[src/rtl/kv_mem_pkg.sv]
// Shared types and defaults for the two-requester line-fetch arbiter.
package kv_mem_pkg;

   localparam int DATA_WIDTH_DEF = 32;
   localparam int ADDR_WIDTH_DEF = 32;
   localparam int LINE_SIZE_DEF  = 4;

   typedef enum logic [1:0] {
      IDLE = 2'd0,
      ADDR = 2'd1,
      RESP = 2'd2
   } arb_state_t;

   localparam logic REQ_IFETCH = 1'b0;
   localparam logic REQ_DLOAD  = 1'b1;

endpackage

[src/rtl/kv_arb2_sel.sv]
// Two-way grant selector. KV_MEM_ARB_RR_EN selects round-robin on ties;
// otherwise the data-load requester always wins a tie.
module kv_arb2_sel
   import kv_mem_pkg::*;
(
   input  logic [1:0] valid_i,
   input  logic       last_grant_i,
   output logic       grant_o,
   output logic       any_o
);

   assign any_o = |valid_i;

`ifdef KV_MEM_ARB_RR_EN
   always_comb begin
      if (valid_i == 2'b11) grant_o = ~last_grant_i;
      else                  grant_o = valid_i[1];
   end
`else
   logic unused_last_grant;
   assign unused_last_grant = last_grant_i;

   always_comb begin
      grant_o = valid_i[1] ? REQ_DLOAD : REQ_IFETCH;
   end
`endif

endmodule

[src/rtl/kv_mem_arbiter.sv]
// Arbitrates instruction-fetch and data-load line reads onto one memory port,
// one transaction at a time. Define KV_MEM_ARB_RR_EN for round-robin ties.
module kv_mem_arbiter
   import kv_mem_pkg::*;
#(
   parameter int DATA_WIDTH = DATA_WIDTH_DEF,
   parameter int ADDR_WIDTH = ADDR_WIDTH_DEF,
   parameter int LINE_SIZE  = LINE_SIZE_DEF
) (
   input  logic                                i_clk,
   input  logic                                i_rstn,
   input  logic [1:0][ADDR_WIDTH-1:0]          i_req_addr,
   input  logic [1:0]                          i_req_valid,
   output logic [1:0]                          o_req_ready,
   output logic [LINE_SIZE*DATA_WIDTH-1:0]     o_rsp_data,
   output logic [1:0]                          o_rsp_valid,
   input  logic [1:0]                          i_rsp_ready,
   output logic [ADDR_WIDTH-1:0]               o_mem_read_addr,
   output logic                                o_mem_read_valid,
   input  logic                                i_mem_read_ready,
   input  logic [LINE_SIZE*DATA_WIDTH-1:0]     i_mem_read_data,
   input  logic                                i_mem_read_valid,
   output logic                                o_mem_read_ready,
   output arb_state_t                          o_dbg_state
);

   // Handshakes: a transfer occurs on a rising edge where valid and ready are
   // both 1; a valid, once raised, holds with stable payload until that edge.

   arb_state_t state_q, state_d;
   logic       grant_q;
   logic       grant;
   logic       any_req;
   logic       last_grant;

`ifdef KV_MEM_ARB_RR_EN
   logic last_grant_q;
   assign last_grant = last_grant_q;
`else
   assign last_grant = 1'b1;
`endif

   kv_arb2_sel u_sel (
      .valid_i      (i_req_valid),
      .last_grant_i (last_grant),
      .grant_o      (grant),
      .any_o        (any_req)
   );

   // Everything facing the memory or requesters is zero unless the state
   // owns that channel, so an asynchronous reset silences all outputs at once.
   always_comb begin
      state_d          = state_q;
      o_req_ready      = 2'b00;
      o_rsp_valid      = 2'b00;
      o_rsp_data       = '0;
      o_mem_read_addr  = '0;
      o_mem_read_valid = 1'b0;
      o_mem_read_ready = 1'b0;
      case (state_q)
         IDLE: begin
            if (any_req) state_d = ADDR;
         end
         ADDR: begin
            o_mem_read_valid     = 1'b1;
            o_mem_read_addr      = i_req_addr[grant_q];
            o_req_ready[grant_q] = i_mem_read_ready;
            if (i_mem_read_ready) state_d = RESP;
         end
         RESP: begin
            o_rsp_valid[grant_q] = i_mem_read_valid;
            o_rsp_data           = i_mem_read_data;
            o_mem_read_ready     = i_rsp_ready[grant_q];
            if (i_mem_read_valid && i_rsp_ready[grant_q]) state_d = IDLE;
         end
         default: state_d = IDLE;
      endcase
   end

   always_ff @(posedge i_clk or negedge i_rstn) begin
      if (!i_rstn) begin
         state_q      <= IDLE;
         grant_q      <= REQ_IFETCH;
`ifdef KV_MEM_ARB_RR_EN
         last_grant_q <= 1'b1;
`endif
      end else begin
         state_q <= state_d;
         if (state_q == IDLE && any_req) begin
            grant_q      <= grant;
`ifdef KV_MEM_ARB_RR_EN
            last_grant_q <= grant;
`endif
         end
      end
   end

   assign o_dbg_state = state_q;

`ifndef SYNTHESIS
   a_req0_hold : assert property (@(posedge i_clk) disable iff (!i_rstn)
      (i_req_valid[0] && !o_req_ready[0]) |=> i_req_valid[0])
      else $error("requester 0 dropped i_req_valid before o_req_ready");
   a_req1_hold : assert property (@(posedge i_clk) disable iff (!i_rstn)
      (i_req_valid[1] && !o_req_ready[1]) |=> i_req_valid[1])
      else $error("requester 1 dropped i_req_valid before o_req_ready");
`endif

endmodule

[config.mk]
export PLATFORM = asap7
export DESIGN_NAME = kv_mem_arbiter
export DESIGN_NICKNAME = d
export VERILOG_FILES = /design/src/rtl/kv_mem_pkg.sv /design/src/rtl/kv_arb2_sel.sv /design/src/rtl/kv_mem_arbiter.sv
export SDC_FILE = /design/constraint.sdc
export NUM_CORES = 1
export LEC_CHECK = 0
export BUFFER_PORTS_ARGS = -buffer_cell BUFx2_ASAP7_75t_R
export CORE_AREA = 1 1 11.6 11.8
export CORNER = TC
export DETAILED_ROUTE_END_ITERATION = 10
export DIE_AREA = 0 0 12.6 12.8
export GPL_TIMING_DRIVEN = 0
export PLACE_DENSITY = 0.81
export SLEW_MARGIN = 10
export SYNTH_ARGS = -nofsm -noshare
export SYNTH_HDL_FRONTEND = slang
export SYNTH_HIERARCHICAL = 1
export SYNTH_MINIMUM_KEEP_SIZE = 0
export SYNTH_SLANG_ARGS = --single-unit
[constraint.sdc]
# times in ps, capacitances in fF
create_clock -name i_clk -period 435 [get_ports i_clk]
set_input_delay 87 -clock i_clk [delete_from_list [all_inputs] [get_ports i_clk]]
set_output_delay 87 -clock i_clk [all_outputs]
set_load 2 [all_outputs]
==> impl_results.md <==
* Outcome: finished, final reports clean
* Largest net degree at the start of global routing at 11
* Adder-cell area share of the yosys netlist at 0%
* CTS buffer count at 3
* Row cnt at 39
* Commonest non-fill, non-tap cells in the layout: BUFx2, AND3x1, AND2x2
* LEAKAGE at approximately 0.069 uW
* Core Region at between 100 and 150 um2
* Worst skew pair latency at between 30 and 40 ps
* Worst path slowest cell: DFFASRHQNx1
* Power density cells at 12800 nW/um2
* CTS sink count at 3
* Most common cell after layout, fill and taps aside: BUFx2
* Worst EP arrival at ~250 ps
* Worst EP required at ~350 ps
* Antenna cell count at 0
* Worst Max-Slew Pin Slew at between 70 and 80 ps
* Internal at about 440 uW
* Clock skew at between 1 and 1.5 ps
* Setup CP Type: reg2out
* Post-synth top flop: DFFASRHQNx1
* GPL Wtd Cong at 0.616
* Clk slew on worst S/H paths at 10 ps
* Starting Density at between 20% and 30%
* TritonCTS clock tree: built
* Crit Path Max Fanout at 10
* Post-cts gate resize count at 0
* First-pass GRT wire length at 2300 um
* CP endpoint kind: output port
* Switching power at 360 uW
* Drt wl/cell at approximately 2.1 um
* Ys async rst share at between 90% and 100%
* Setup TNS at 0 ps
* Min Tclk post-route at about 340 ps
* Die W at 12.6 um
* Yosys Warn Count at 33
* DRT Wirelength at roughly 1600 um
* Worst VDD drop at around 0.0045 V
* Xor and xnor area share after synthesis at 0%
* Port Buf Inserts at between 300 and 400
* Vias in the first global route at around 4500
* Die height at approximately 13 um
* Post-synthesis cell type count at 24
* Synth Cell Area at 33.2 um2
* Area contributors post-synth: AND3x1, AND2x4, AND2x2
* Crit-path cells: INVx4 -> BUFx12f -> BUFx6f -> AND3x1 -> BUFx2
* Layout Nets at about 860
* Cell count after synthesis at a little under 300
* CP max stage delay at around 86 ps
* Pre-Repair DR Iteration Count at 4
* Root Driver: BUFx2
* Max Root-Sink Buffers at 2
* Top Family by Delay on Critical Path: buffers and inverters
* Detailed placer's ending HPWL at roughly 1400 um
* Share of layout cells above drive strength 1 at approximately four fifths
* Final Hold Viols at 0
* Synth Area per Inst at 0.115 um2
* Area delta synth->final at 88.5%
* #FFs+latches synth at 3
* Clock power share at 1.7%
* GRT M2 Usage at ~22%
* M3 usage at between 10% and 20%
* Worst path bufs/invs at 4
* H-tree levels at 1
* Sw frac at 45.0%
* Antenna Nets Post-Route at 0
* Grt M4 use at approximately 6%
* Hold_ws at about 43 ps
* GRT overflow at 0
* Cell taking the most area after synthesis: AND3x1
* Worst slew margin relative to its limit at roughly three quarters
* Final Setup Violations at 0
* Reg power frac at under 10%
* DRC at 0
* DR vias/cell at between 6 and 7
* DIE AREA at ~160 um2
* Comb power frac at a little over nine tenths
* FMAX at about 3000 MHz
* Via count at between 4000 and 5000
* Post-synthesis compound-gate area fraction at between 10% and 20%
* Unrepaired setup endpoints after global routing: false
* Share of the synthesized area in the top cell type at 23.7%
* Seq/Total Area, Yosys at ~3.4%
* CP startpoint kind: flip-flop
* Final Max Tran Viols at 0
* Post-synthesis simple-gate area fraction at 65.4%
* All-Layer GR Usage at between 10 and 15%
* Number of setup buffers added after CTS at 0
* # IOs at roughly 370
* Hold_buf cts at 0
* Iter 0 DRT Violations at 52
* Max Cap Violations at 0
* Largest family of logic cells by synthesized area: simple AND/OR/NAND/NOR gates
* Class of the worst hold path: in2async
* GRT busiest layer: M2
* Fin crit share at between 70 and 80%
* Fillers at between 600 and 700
## layer usage
metal	share of wire (%)	wire (um)	vias up
M3	41	640	467
M4	15	236	210
M6	0	0	0
M2	32	502	2104
M7	0	0	-
M1	-	-	1739
M5	12	187	0
## Yosys cell counts, types with 2 or more instances
cell	n
AND2x2	38
AND2x4	31
AND3x1	90
AND3x2	32
AND3x4	11
AO21x1	33
BUFx12f	10
BUFx2	5
BUFx3	4
BUFx4f	3
BUFx6f	10
BUFx8	8
DFFASRHQNx1	3
INVx4	2
## power by group through the flow
stage,logic [uW],registers [uW],clock network [uW]
after global placement,767,20.0,0
after CTS,774,19.9,13.8
after global routing,799,20.1,14.5
after floorplan,571,19.5,0
after detailed placement,772,20.0,0
final,768,19.8,13.6
## stage by stage
| step | worst slack, ps | util, % | std cells | total power (uW) | cell area (um2) |
|---|---|---|---|---|---|
| global placement | 136 | 56.2 | 737 | 787 | 62.3 |
| floorplan | 169 | - | 292 | 590 | 33.3 |
| detailed placement | 137 | 56.2 | 737 | 792 | 62.3 |
| CTS | 98.6 | 56.5 | 741 | 808 | 62.6 |
| global route | 89.5 | 56.5 | 741 | 833 | 62.6 |
| finish | 99.0 | 56.5 | 741 | 802 | 62.6 |
## sequential cells by signal, summed over array words and instances (netlist names)
signal       count
o_dbg_state      2
grant_q          1
## worst reg2reg max path: stages, from the launching register on
cell         delay (ps)
DFFASRHQNx1          86
INVx4                25
BUFx4f               29
AND3x1               29
AO211x2              24
## worst paths after layout
path	from	to	slack [ps]	cells after the start
setup / recovery	o_dbg_state[1]$_DFFE_PN0P_	o_rsp_data[116]	99	5
hold / removal	i_rstn	o_dbg_state[0]$_DFFE_PN0P_	43	1
setup reg to reg	o_dbg_state[1]$_DFFE_PN0P_	o_dbg_state[1]$_DFFE_PN0P_	226	4
hold reg to reg	o_dbg_state[1]$_DFFE_PN0P_	o_dbg_state[0]$_DFFE_PN0P_	110	1
max in group asynchronous	i_rstn	o_dbg_state[1]$_DFFE_PN0P_	378	1
min in group i_clk	i_rsp_ready[1]	o_dbg_state[1]$_DFFE_PN0P_	91	3
## cell type report
class	count	area, um2	share of cell area [%]
multi-input combinational	242	25.1	40.1
tie	3	0.131	0.209
inverter	4	0.408	0.652
clock buffer	4	0.292	0.466
buffer	40	6.55	10.5
tap	78	2.27	3.63
timing repair buffer	367	26.8	42.7
sequential	3	1.14	1.82
## logic make-up (layout without fill, tap and decap cells)
kind of cell / after synthesis / after routing
buf+inv: 44 / 415
compound gates: 36 / 36
simple gates: 206 / 206
other cells: 1 / 3
flops: 3 / 3
No activity file was read; power rests on OpenSTA's default activity.
